==> src/rtl/mips_instr_encoder.sv <==
// rtl/mips_instr_encoder.sv - MIPS-subset instruction encoder and IM loader
// Define PSEUDO_LI_EN to expand mnem 11 (li) into a lui/ori word pair.
module mips_instr_encoder #(
    parameter int          IM_DEPTH = 1024,
    parameter int          ADDR_W   = 10,
    parameter logic [31:0] BASE_PC  = 32'h0000_3000
) (
    input  logic              clk,
    input  logic              reset,
    input  logic              in_valid,
    output logic              in_ready,
    input  logic [3:0]        mnem,
    input  logic [4:0]        rs,
    input  logic [4:0]        rt,
    input  logic [4:0]        rd,
    input  logic [31:0]       imm,
    input  logic [25:0]       target,
    output logic              im_we,
    output logic [ADDR_W-1:0] im_addr,
    output logic [31:0]       im_wdata,
    output logic [31:0]       pc_out,
    output logic              full,
    output logic              err
);

    localparam logic [ADDR_W:0] DEPTH_C = (ADDR_W+1)'(IM_DEPTH);
    localparam logic [ADDR_W:0] LAST_C  = (ADDR_W+1)'(IM_DEPTH - 1);

    logic              r_we;
    logic [ADDR_W-1:0] r_addr;
    logic [31:0]       r_wdata;
    logic              r_err;
    logic [ADDR_W:0]   r_count;

    logic [31:0]       w_word;
    logic              w_legal;
    logic              w_is_li;
    logic              w_idle;
    logic              w_full;
    logic              w_accept;

`ifdef PSEUDO_LI_EN
    localparam logic [0:0] S_IDLE  = 1'b0;
    localparam logic [0:0] S_EMIT2 = 1'b1;

    logic [0:0]  r_state;
    logic [4:0]  r_li_rt;
    logic [15:0] r_li_lo;

    assign w_idle = (r_state == S_IDLE);
`else
    assign w_idle = 1'b1;
`endif

    assign w_full   = (r_count == DEPTH_C);
    assign w_accept = in_valid && in_ready;
    assign w_is_li  = (mnem == 4'd11);

    // li's first word is the lui half; it is only emitted when li is legal.
    always_comb begin
        w_word  = 32'h0;
        w_legal = 1'b1;
        case (mnem)
            4'd0:  w_word = {6'h00, rs, rt, rd, 5'b0, 6'h21};
            4'd1:  w_word = {6'h00, rs, rt, rd, 5'b0, 6'h23};
            4'd2:  w_word = {6'h0D, rs, rt, imm[15:0]};
            4'd3:  w_word = {6'h23, rs, rt, imm[15:0]};
            4'd4:  w_word = {6'h2B, rs, rt, imm[15:0]};
            4'd5:  w_word = {6'h04, rs, rt, imm[15:0]};
            4'd6:  w_word = {6'h0F, 5'b0, rt, imm[15:0]};
            4'd7:  w_word = {6'h02, target};
            4'd8:  w_word = {6'h03, target};
            4'd9:  w_word = {6'h00, rs, 15'b0, 6'h08};
            4'd10: w_word = 32'h0;
            4'd11: begin
                w_word = {6'h0F, 5'b0, rt, imm[31:16]};
`ifdef PSEUDO_LI_EN
                w_legal = 1'b1;
`else
                w_legal = 1'b0;
`endif
            end
            default: w_legal = 1'b0;
        endcase
    end

    always_ff @(posedge clk) begin
        if (reset) begin
            r_we    <= 1'b0;
            r_addr  <= '0;
            r_wdata <= 32'h0;
            r_err   <= 1'b0;
            r_count <= '0;
`ifdef PSEUDO_LI_EN
            r_state <= S_IDLE;
            r_li_rt <= 5'd0;
            r_li_lo <= 16'h0;
`endif
        end else begin
            r_we  <= 1'b0;
            r_err <= 1'b0;
`ifdef PSEUDO_LI_EN
            if (r_state == S_EMIT2) begin
                r_we    <= 1'b1;
                r_addr  <= r_count[ADDR_W-1:0];
                r_wdata <= {6'h0D, r_li_rt, r_li_rt, r_li_lo};
                r_count <= r_count + 1'b1;
                r_state <= S_IDLE;
            end else
`endif
            if (w_accept) begin
                // li needs two free slots; refuse it whole rather than split it.
                if (!w_legal || (w_is_li && r_count == LAST_C)) begin
                    r_err <= 1'b1;
                end else begin
                    r_we    <= 1'b1;
                    r_addr  <= r_count[ADDR_W-1:0];
                    r_wdata <= w_word;
                    r_count <= r_count + 1'b1;
`ifdef PSEUDO_LI_EN
                    if (w_is_li) begin
                        r_state <= S_EMIT2;
                        r_li_rt <= rt;
                        r_li_lo <= imm[15:0];
                    end
`endif
                end
            end
        end
    end

    assign in_ready = w_idle && !w_full;
    assign im_we    = r_we;
    assign im_addr  = r_addr;
    assign im_wdata = r_wdata;
    assign full     = w_full;
    assign err      = r_err;
    assign pc_out   = BASE_PC + {{(29-ADDR_W){1'b0}}, r_count, 2'b00};

endmodule

==> config.mk <==
export PLATFORM = asap7
export DESIGN_NAME = mips_instr_encoder
export DESIGN_NICKNAME = d
export VERILOG_FILES = /design/src/rtl/mips_instr_encoder.sv
export SDC_FILE = /design/constraint.sdc
export NUM_CORES = 1
export LEC_CHECK = 0
export ABC_AREA = 1
export CORE_UTILIZATION = 47
export CORNER = BC
export CTS_BUF_LIST = BUFx2_ASAP7_75t_R BUFx4_ASAP7_75t_R BUFx8_ASAP7_75t_R
export DETAILED_ROUTE_END_ITERATION = 10
export DONT_BUFFER_PORTS = 1
export GPL_TIMING_DRIVEN = 0
export HOLD_SLACK_MARGIN = 15.0
export PLACE_DENSITY = 0.76
export SLEW_MARGIN = 10
export SYNTH_ARGS = -nofsm -noshare
export SYNTH_HDL_FRONTEND = slang
export SYNTH_SLANG_ARGS = --single-unit
==> constraint.sdc <==
# times in ps, capacitances in fF
create_clock -name clk -period 320 [get_ports clk]
set_input_delay 16 -clock clk [delete_from_list [all_inputs] [get_ports clk]]
set_output_delay 16 -clock clk [all_outputs]
set_load 5 [all_outputs]
After elaboration in Yosys (flattened, before gate mapping)

Cells that the tools add are included.

Output and inout port bits: 78
Register bits after elaboration: 55
Logic and storage cells: 35
Bits of input ports: 80

Bitwise gates (word level): 2
Add/subtract/negate cells: 2
Eq/ne operators: 13
Reductions and logical operators: 9
Mux-type cells: 4

Operators with widths:

| operator                 | number |
|---|---|
| $pmux W32 S11            | 1 |
| $eq A4 B3 Y1 const B     | 4 |
| $eq A4 B4 Y1 const B     | 4 |
| $add A14 B13 Y15 const A | 1 |
| $add A11 B1 Y11 const B  | 1 |
| $eq A11 B10 Y1 const B   | 1 |
| $eq A11 B11 Y1 const B   | 1 |
| $reduce_or A11 Y1        | 1 |
| $eq A4 B2 Y1 const B     | 2 |
| $eq A4 B1 Y1 const B     | 1 |
| $logic_not A4 Y1         | 1 |
| $mux W1                  | 3 |
| $logic_and A1 B1 Y1      | 2 |
| $logic_not A1 Y1         | 2 |
| $not A1 Y1               | 2 |
| $reduce_and A2 Y1        | 1 |
| $reduce_or A2 Y1         | 1 |
| $logic_or A1 B1 Y1       | 1 |

Longest topological paths before layout

Gate-level depths: netlist of the first run.

Depth in word-level cells: 7
Gate-level depth with buffers: 10
Mapped depth without buffers: 9

Worst setup path after synthesis of the first run

OpenSTA, ideal clock, no wires.

Path kind: register to register
From: reg r_count[10]
To: reg r_wdata[16] (netlist: im_wdata[16])
Data required time: 304.6 ps
Setup time: 15.4 ps
Path slack: 107.3 ps
Arrival: 197.3 ps
Buffers on the path: 1
Clock period less this slack: 212.7 ps
Stages on the path, launching flop included: 10
Path through: DFFHQNx1 > INVx3 > NAND2x1 > NOR2x1 > NAND2x1 > OAI21x1 > NOR2x2 > BUFx2 > NOR2x1 > NOR2x1

Word-level cells in the longest chain between the ends: 5
Elaborated cells on any way between the ends: 8
Classes of those cells: eq/ne: 2; bitwise: 1; reduce/logical: 5

Ends and longest elaborated chain:

| item                                 | RTL line | text |
|---|---|---|
| from (decl)                          | 33       | `logic [ADDR_W:0] r_count;` |
| from (signal assigned)               | 119      | `r_count <= r_count + 1'b1;` |
| $eq A11 B10 Y1                       | 113      | `if (!w_legal \|\| (w_is_li && r_count == LAST_C)) begin` |
| $logic_and A1 B1 Y1                  | 113      |  |
| $logic_or A1 B1 Y1                   | 113      |  |
| $not A1 Y1 (no source line)          | --       |  |
| $reduce_and A2 Y1 (no source line) * | --       |  |
| to (signal assigned)                 | 118      | `r_wdata <= w_word;` |
| to (decl)                            | 31       | `logic [31:0] r_wdata;` |

Mark *: on every way between the ends. The rest lies on a longest branch, timed or not.
A chain may end at the register's enable or synchronous reset.

Worst setup path in the final report of the first run

From: reg r_count[10]
To: reg r_wdata[15] (netlist: im_wdata[15])

The elaborated chain is that of the path after synthesis.

==> impl_metrics.csv, run 1 <==
group,metric,value,unit
power_and_ir_drop,vdd_drop_max,3.99,mV
detailed_routing,viasPerCell,6.00,
power_and_ir_drop,p_comb_share,34.1,%
detailed_routing,dr_total_vias,4499,
sta,final.min_clock_period,257,ps
sta,relSlewSlack,78.2,%
die,coreArea,114,µm²
place,place_area,58.3,µm²
global_route,grt_pass1_vias,4244,
power_and_ir_drop,powerDensity,8720,mW/mm²
worst_setup_path,critPathRequiredTime,358,ps
yosys,synth_comb_area_leader,"simple AND/OR/NAND/NOR gates",
detailed_routing,drc_errors,0,
sta,hold_viol_final,0,
sta,fmax,3.89,GHz
worst_setup_path,reg2reg_from,"r_count[10]",
worst_setup_path,crit_fanout,10,
clocking,cts.clk_slew.worst_paths,23,ps
detailed_routing,drt_iter0_markers,41,
clocking,clock_path_buffers,2,
clocking,cts_setup_buffers,0,
final_layout,final_area,70.3,µm²
global_route,track_usage,9.29,%
die,fp.dieW,12.8,µm
detailed_routing,wl_m2,442,µm
worst_setup_path,rr_worst_depth,11,
clocking,cts_inserted_buffers,5,
worst_setup_path,r2r_setup_slack,63,ps
yosys,synth-seq-cells,54,
die,die_h,12.8,µm
global_route,gr-total-overflow,0,
final_layout,antenna_cells,0,
place,gp_congestion,0.557,
worst_setup_path,cp-end-kind,"flop",
yosys,synth-simple-area-share,29.8,%
yosys,synthXorXnorAreaFrac,2.62,%
detailed_routing,wl_m4,149,µm
yosys,syn_inst,490,
detailed_routing,wire_per_inst,1.75,µm
die,die_area,165,µm²
power_and_ir_drop,p_int,0.397,mW
sta,fin_skew,4.69,ps
yosys,synth_fa_ha_area_share,0,%
final_layout,seq_area,15.7,µm²
yosys,avgSynthCellArea,0.113,µm²
hold_path,min_to,"im_wdata[10]",
power_and_ir_drop,pwr-share-clk,21.6,%
clocking,cts_resized,0,
clocking,tritoncts,"done",
worst_setup_path,critical_path_arrival,295,ps
sta,tightest_slew,69.8,ps
hold_path,min_from,"target[10]",
worst_setup_path,worst-setup-path-type,"reg -> reg",
sta,period_share,80.4,%
final_layout,fillCellCount,585,
die,ios,158,
worst_setup_path,crit_start,"r_count[10]",
final_layout,drive_gt1_share,35.7,%
yosys,synth_seq_area_share,28.5,%
detailed_routing,wl,1.32,mm
final_layout,final_common_cell,"BUFx2",
die,start_util,48.5,%
sta,slew_viol_final,0,
place,place_hpwl,926,µm
power_and_ir_drop,leakagePower,43.6,nW
final_layout,multi_input_area,31.5,µm²
run,cap_violations,0,
yosys,synth.cell_area,55.2,µm²
power_and_ir_drop,seqPwrFrac,44.3,%
yosys,ys_types,27,
place,portBuffers,0,
global_route,grt_start_max_net_pins,17,
yosys,yosys_warnings,1,
worst_setup_path,cp-start-kind,"flop",
clocking,cts-root-buf,"BUFx4",
hold_path,hold_depth,7,
hold_path,hold_class,"in -> reg",
final_layout,fin_nets,751,
sta,fin_ws,62.8,ps
die,rows,39,
power_and_ir_drop,switchingPower,0.216,mW
detailed_routing,drt_first_pass_iters,2,
clocking,cts.sinks,54,
place,dp_slack,88.7,ps
detailed_routing,antenna_left,0,
final_layout,fin_util,61.8,%
sta,hold_ws,15.2,ps
worst_setup_path,r2r-end,"im_wdata[15]",
yosys,synth-compound-area-share,24.6,%
final_layout,final_cell_mix,"188 x BUFx2, 106 x NAND2x1, 79 x INVx1, 56 x NOR2x1, 54 x DFFHQNx1",
clocking,htreeDepth,2,
clocking,clk_latency,46,ps
power_and_ir_drop,swShare,35.2,%
run_status,status,"finished, final reports clean",
detailed_routing,wl_m3,638,µm
final_layout,syn2layout_area_growth,27.5,%
global_route,grt_first_pass_wirelength,1.98,mm
sta,rsz0062_at_grt,"false",
sta,finalSetupViolations,0,
sta,timing.setup.tns,0,ps
stage by stage:
stage          instances  total power, mW
2_1_floorplan        509            0.426
3_5_place_dp         587            0.438
4_1_cts              716            0.602
5_1_grt              750            0.631
3_3_place_gp         587            0.437
6_report             750            0.613
state kept, by name, summed over array words and instances (netlist names):
register / count
im_addr: 10
err: 1
im_we: 1
im_wdata: 31
r_count: 11
worst max-delay path, stage by stage (launching register included):
cell and delay (ps):
DFFHQNx1 67, INVx3 23, NAND2x1 14, NOR2x1 10
NAND2x1 14, OAI21x1 12, NOR2x2 21, BUFx3 31
OAI21x1 13, BUFx2 16, AOI21x1 8, BUFx2 15
cells by family after synthesis:
family                 Yosys count
AO/OA/AOI/OAI                  114
flip-flops                      54
other                            1
XOR/XNOR                         9
AND/OR/NAND/NOR                181
buffers and inverters          131
area by class of cell:
class / instances / area share, %
Multi-Input combinational cell: 304 / 44.7
Sequential cell: 54 / 22.4
Timing Repair Buffer: 155 / 16.1
Buffer: 47 / 5.89
Inverter: 84 / 5.39
Tap cell: 78 / 3.23
Tie cell: 20 / 1.24
Clock buffer: 6 / 0.829
Clock inverter: 2 / 0.228
synthesized netlist by cell type:
library cell  count  share of area (%)
AOI22x1          13                3.4
OAI21x1          51                 11
OA21x2            7                1.3
BUFx4f            3               0.63
NOR2x2            2               0.53
TIELOx1           1              0.079
AND4x1            2               0.37
OR4x1             1               0.18
AOI211x1          1               0.32
INVx3             3               0.40
NAND2x1         106                 17
NAND2x2           3               0.79
AO21x1            3               0.48
BUFx3             5               0.79
XOR2x2            9                2.6
NAND3x1           3               0.87
BUFx6f            7                1.8
AND3x1            3               0.48
AOI21x1          38                8.0
AND2x2            4               0.63
DFFHQNx1         54                 29
AO22x1            1               0.24
INVx1            79                6.3
NOR2x1           56                8.9
INVx2             2               0.21
BUFx2            32                4.2
NOR3x1            1               0.29
power groups by stage:
stage | Combinational, mW | Clock, mW | Sequential [mW]
2_1_floorplan | 0.144 | 0 | 0.282
3_3_place_gp | 0.155 | 0 | 0.282
3_5_place_dp | 0.156 | 0 | 0.282
4_1_cts | 0.197 | 0.133 | 0.272
5_1_grt | 0.217 | 0.142 | 0.272
6_report | 0.209 | 0.132 | 0.272
how the worst max path moves through the flow:
stage	slack, ps	depth (start not counted)	endpoint
2_1_floorplan	107	9	im_wdata[16]
3_3_place_gp	91	9	im_wdata[23]
3_5_place_dp	89	9	im_wdata[23]
4_1_cts	67	11	im_wdata[11]
5_1_grt	52	11	im_wdata[15]
6_report	63	11	im_wdata[15]
routing by layer:
layer | vias to the layer above | share of wire [%] | global-route usage [%]
M7 | - | 0 | 0
M6 | 0 | 0 | 0
M5 | 0 | 6.5 | 3.84
M4 | 84 | 11 | 4.32
M3 | 274 | 48 | 19.0
M2 | 2320 | 34 | 18.2
M1 | 1821 | - | -
what timing repair did:
item,CTS,global route
endpoints found under the hold margin,42,12
endpoints found under the setup margin,0,0
hold buffers,121,34
Power figures use the tool's default switching activity.
==> run 2, diff against run 1 <==
- clock period: 320 -> 240 ps (I/O delays scaled with it)
==> run 2 against run 1 <==
- via count up 2.0%
- count of clock-buffer cells in the layout unchanged
- critical endpoint is now im_wdata[5]
- final cell count up 3.3%
- flip-flop and latch count unchanged
- total power up 35%
- clock power up 34%
- hold slack better by 1.8 ps
- global-route usage up 0.11 points
- non-clock buffer count up 25
- fmax up 12%
- sequential power up 33%
- setup slack worse by 53 ps
==> impl_metrics.csv, run 2 (same netlist as run 1, synthesis figures left out) <==
group,metric,value,unit
sta,period_share,96.0,%
clocking,cts-root-buf,"BUFx4",
global_route,grt_start_max_net_pins,17,
final_layout,finalNonFillerCells,775,
worst_setup_path,worst-setup-path-type,"reg -> reg",
global_route,grt_first_pass_wirelength,2.00,mm
sta,final.min_clock_period,230,ps
detailed_routing,drc_errors,0,
sta,fmax,4.34,GHz
final_layout,fin_util,63.5,%
final_layout,fin_nets,776,
sta,slew_viol_final,0,
place,gp_congestion,0.557,
die,ios,158,
clocking,cts.clk_slew.worst_paths,23,ps
detailed_routing,dr_total_vias,4589,
sta,tightest_slew,70.2,ps
worst_setup_path,critical_path_arrival,267,ps
worst_setup_path,cp-end-kind,"flop",
sta,fin_ws,9.71,ps
sta,relSlewSlack,78.1,%
worst_setup_path,crit_fanout,10,
final_layout,final_common_cell,"BUFx2",
final_layout,final_cell_mix,"211 x BUFx2, 106 x NAND2x1, 79 x INVx1, 56 x NOR2x1, 53 x DFFHQNx1",
detailed_routing,viasPerCell,5.92,
worst_setup_path,r2r_setup_slack,10,ps
detailed_routing,wl_m2,460,µm
hold_path,min_from,"mnem[1]",
detailed_routing,wl_m3,667,µm
power_and_ir_drop,leakagePower,45.0,nW
detailed_routing,antenna_left,0,
power_and_ir_drop,p_total,0.831,mW
power_and_ir_drop,vdd_drop_max,5.10,mV
clocking,clk_latency,46,ps
sta,fin_skew,4.76,ps
global_route,gr-total-overflow,0,
hold_path,hold_class,"in -> reg",
worst_setup_path,cp-start-kind,"flop",
final_layout,antenna_cells,0,
detailed_routing,wire_per_inst,1.79,µm
detailed_routing,wl_m4,159,µm
die,start_util,48.5,%
place,portBuffers,0,
place,place_area,58.3,µm²
final_layout,final_area,72.2,µm²
clocking,cts.sinks,54,
final_layout,syn2layout_area_growth,30.9,%
worst_setup_path,reg2reg_from,"r_count[10]",
power_and_ir_drop,powerDensity,11500,mW/mm²
place,dp_slack,8.69,ps
run_status,status,"finished, final reports clean",
final_layout,fillCellCount,577,
place,place_hpwl,926,µm
die,coreArea,114,µm²
sta,hold_viol_final,0,
worst_setup_path,rr_worst_depth,11,
place,dp.cells,587,
die,rows,39,
die,fp.dieW,12.8,µm
worst_setup_path,critPathRequiredTime,277,ps
detailed_routing,drt_first_pass_iters,4,
global_route,grt_pass1_vias,4228,
sta,finalSetupViolations,0,
clocking,htreeDepth,2,
worst_setup_path,r2r-end,"im_wdata[5]",
detailed_routing,wl,1.39,mm
global_route,track_usage,9.39,%
worst_setup_path,crit_start,"r_count[10]",
die,die_area,165,µm²
clocking,clock_path_buffers,2,
die,die_h,12.8,µm
clocking,cts_inserted_buffers,5,
detailed_routing,drt_iter0_markers,57,
final_layout,drive_gt1_share,38.2,%
clocking,tritoncts,"done",
worst_setup_path,endpoint,"im_wdata[5]",
run,cap_violations,0,
final_layout,largest_reg_flops,31,
-- run 2: cell types whose count changed in the layout (fill, tap and decap cells not counted) --
cell,previous run,this run
BUFx2,188,211
BUFx3,5,7
DFFHQNx1,54,53
DFFHQNx2,0,1
INVx3,4,3
INVx4,1,2
-- run 2: how the worst min path moves through the flow --
stage / end / slack [ps] / cells past startpoint
after global routing: im_wdata[16] / 18 / 7
final: im_wdata[31] / 17 / 5
after global placement: err / 12 / 1
after detailed placement: err / 13 / 1
after floorplan: err / 12 / 1
after CTS: im_wdata[13] / -7 / 5
-- run 2: timing repair --
action	in CTS	in global routing
setup buffers	0	2
pin swaps	0	0
hold buffers	122	56
setup endpoints to repair	1	28
resized for setup	1	1
endpoints found under the hold margin	53	25
gates cloned	0	0
-- run 2: final cells by class --
class	instances	area [µm²]	share of cell area (%)
inverter	84	3.81	5.27
clock inverter	2	0.160	0.222
timing repair buffer	180	13.2	18.2
tie	20	0.875	1.21
clock buffer	6	0.583	0.808
multi-input combinational	304	31.5	43.6
buffer	47	4.14	5.73
sequential	54	15.8	21.8
tap	78	2.27	3.15
-- run 2: critical path, stage by stage (launching register included) --
cell and delay (ps):
DFFHQNx2 61, INVx4 17, NAND2x1 12, NOR2x1 10, NAND2x1 14, OAI21x1 12, NOR2x2 18, BUFx3 28
NAND2x1 8, BUFx2 14, AOI21x1 8, BUFx2 15
-- run 2: where the power goes --
part / switching [mW] / leakage, nW / internal, mW
Combinational: 0.172 / 35.5 / 0.119
Sequential: 0.00562 / 8.87 / 0.357
Clock: 0.116 / 0.538 / 0.0609
Total: 0.294 / 45.0 / 0.537
-- run 2: metal layers --
layer / up-vias / global-route usage, %
M1: 1871 / -
M2: 2302 / 18.4
M3: 313 / 19.1
M4: 101 / 4.52
M5: 2 / 3.94
M6: 0 / 0
M7: - / 0
-- run 2: per-stage QoR --
stage | hold WS (ps) | TNS (ps)
final | 17.0 | 0
after global routing | 17.8 | -1.43
after CTS | -7.47 | 0
after detailed placement | 12.7 | 0
after global placement | 12.5 | 0
after floorplan | 12.1 | 0
==> run 3, diff against run 2 <==
- ABC_AREA: 1 -> unset
- SKIP_CTS_REPAIR_TIMING: unset -> 1
==> run 3 against run 2 <==
- critical path type unchanged
- utilization decreased by 2.2 points
- critical endpoint is now im_wdata[11]
- the flow now finishes with violations (hold timing)
- hold slack got worse by 18 ps
- critical path depth decreased by 4
- largest cell class unchanged
==> impl_metrics.csv, run 3 <==
group,metric,value,unit
global_route,track_usage,8.72,%
sta,final.min_clock_period,232,ps
yosys,synthTopCellsByCount,"62 x INVx1, 54 x DFFHQNx1, 38 x BUFx2",
run_status,violations,"hold timing",
sta,hold_viol_final,1,
worst_setup_path,critPathRequiredTime,275,ps
yosys,async_flop_share,0,%
yosys,synth_most_common_cell,"INVx1",
yosys,synth_top_area_share,37.2,%
clocking,cts_inserted_buffers,5,
power_and_ir_drop,leakagePower,31.3,nW
global_route,grt_first_pass_wirelength,1.48,mm
yosys,synth.cell_area,42.3,µm²
power_and_ir_drop,vdd_drop_max,3.55,mV
detailed_routing,viasPerCell,6.85,
place,dp.cells,431,
global_route,grt_pass1_vias,2984,
sta,period_share,96.6,%
worst_setup_path,cp-end-kind,"flop",
detailed_routing,drt_first_pass_iters,4,
die,start_util,48.8,%
final_layout,finalNonFillerCells,540,
sta,fmax,4.31,GHz
detailed_routing,wl,1.10,mm
die,die_h,11.5,µm
clocking,htreeDepth,2,
power_and_ir_drop,switchingPower,0.250,mW
power_and_ir_drop,seqPwrFrac,49.1,%
detailed_routing,dr_total_vias,3699,
final_layout,antenna_cells,0,
worst_setup_path,r2r-end,"im_wdata[11]",
sta,hold_ws,-1.21,ps
place,dp_slack,7.97,ps
worst_setup_path,r2r_setup_slack,8,ps
hold_path,hold_class,"in -> reg",
hold_path,min_from,"target[3]",
run_status,status,"complete, but fails checks",
worst_setup_path,rr_worst_depth,7,
sta,rsz0062_at_grt,"false",
place,gp_congestion,0.564,
sta,fin_skew,5.78,ps
hold_path,min_to,"im_wdata[3]",
yosys,syn_inst,344,
die,fp.dieW,11.5,µm
detailed_routing,drc_errors,0,
sta,slew_viol_final,0,
power_and_ir_drop,swShare,32.9,%
detailed_routing,wire_per_inst,2.04,µm
final_layout,largest_reg_flops,31,
worst_setup_path,cp-start-kind,"flop",
power_and_ir_drop,pwr-share-clk,19.2,%
sta,relSlewSlack,83.0,%
yosys,yosysTopAreaCell,"DFFHQNx1",
worst_setup_path,reg2reg_from,"r_count[10]",
yosys,ys_types,29,
detailed_routing,antenna_left,0,
yosys,synthFlopType,"DFFHQNx1",
yosys,synth-seq-cells,54,
final_layout,final_common_cell,"BUFx2",
final_layout,syn2layout_area_growth,25.6,%
die,die_area,132,µm²
yosys,avgSynthCellArea,0.123,µm²
sta,tightest_slew,54.3,ps
yosys,synth_seq_area_share,37.2,%
sta,finalSetupViolations,0,
power_and_ir_drop,p_int,0.511,mW
place,place_hpwl,797,µm
yosys,ys_top_cells_by_area,"DFFHQNx1 37%, OA21x2 8.4%, BUFx2 6.5%",
final_layout,fin_nets,552,
die,ios,158,
clocking,cts.clk_slew.worst_paths,38,ps
hold_path,hold_depth,3,
clocking,clock_path_buffers,2,
detailed_routing,drt_iter0_markers,142,
clocking,cts.sinks,54,
yosys,yosys_warnings,1,
worst_setup_path,critical_path_arrival,267,ps
global_route,grt_start_max_net_pins,17,
worst_setup_path,crit_fanout,10,
clocking,cts-root-buf,"BUFx2",
run,cap_violations,0,
place,portBuffers,0,
die,coreArea,86.8,µm²
global_route,gr-total-overflow,0,
power_and_ir_drop,powerDensity,14300,mW/mm²
sta,fin_ws,8.07,ps
power_and_ir_drop,p_comb_share,31.7,%
die,rows,34,
final_layout,fin_util,61.3,%
worst_setup_path,worst-setup-path-type,"reg -> reg",
final_layout,final_cell_mix,"145 x BUFx2, 61 x INVx1, 52 x DFFHQNx1, 35 x OA21x2, 23 x OA211x2",
clocking,tritoncts,"done",
final_layout,drive_gt1_share,51.7,%
clocking,clk_latency,44,ps
-- run 3: cell types whose count changed after synthesis, moves of 14 or more --
cell,before,now
NAND2x1,106,20
OA21x2,7,35
NOR2x1,56,5
AOI21x1,38,2
OA211x2,0,23
OAI21x1,51,1
AO222x2,0,14
INVx1,79,62
-- run 3: routing by layer --
layer / vias to the layer above / wire [µm] / GRT usage, %
M3: 355 / 479 / 15.4
M4: 98 / 169 / 5.32
M2: 1831 / 367 / 18.6
M1: 1415 / - / -
M6: 0 / 0 / 0
M5: 0 / 83 / 4.04
M7: - / 0 / 0
-- run 3: worst max-delay path by stage --
| stage | start | to | depth (start not counted) |
|---|---|---|---|
| after floorplan | r_count[10] | im_wdata[10] | 6 |
| after global placement | r_count[10] | im_wdata[13] | 6 |
| after detailed placement | r_count[10] | im_wdata[11] | 6 |
| after CTS | r_count[10] | full | 4 |
| after global routing | r_count[10] | im_wdata[10] | 7 |
| final | r_count[10] | im_wdata[11] | 7 |
-- run 3: cell type report --
cell class | count | area (µm²)
Tap cell | 68 | 1.98
Clock inverter | 2 | 0.175
Fill cell | 435 | 33.6
Tie cell | 20 | 0.875
Timing Repair Buffer | 102 | 7.44
Buffer | 48 | 3.94
Inverter | 62 | 2.73
Sequential cell | 54 | 15.8
Multi-Input combinational cell | 179 | 19.9
Clock buffer | 5 | 0.365
-- run 3: kinds of logic after synthesis --
group	after synthesis	share of synthesized area (%)
AO/OA/AOI/OAI	108	31.2
flip-flops	54	37.2
other	1	0.103
XOR/XNOR	3	1.14
buffers and inverters	110	15.7
AND/OR/NAND/NOR	68	14.7
-- run 3: metrics by stage --
stage	cell area (µm²)	power (mW)	setup TNS [ps]
6_report	53.2	0.761	0
5_1_grt	53.2	0.780	0
4_1_cts	45.7	0.713	-9.86
3_5_place_dp	45.1	0.579	0
3_3_place_gp	45.1	0.577	0
2_1_floorplan	43.2	0.562	0
-- run 3: worst max-delay path, stage by stage (launching register included) --
cell and delay, ps:
DFFHQNx2 60, INVx2 21, AND5x1 37, AO21x2 27, BUFx6f 20, BUFx3 20, OA21x2 19, BUFx2 13
-- run 3: power groups by stage --
stage          registers, mW  clock network, mW  logic (mW)
2_1_floorplan          0.385                  0       0.177
6_report               0.373              0.146       0.241
5_1_grt                0.374              0.156       0.250
4_1_cts                0.373              0.147       0.193
3_5_place_dp           0.386                  0       0.193
3_3_place_gp           0.386                  0       0.192
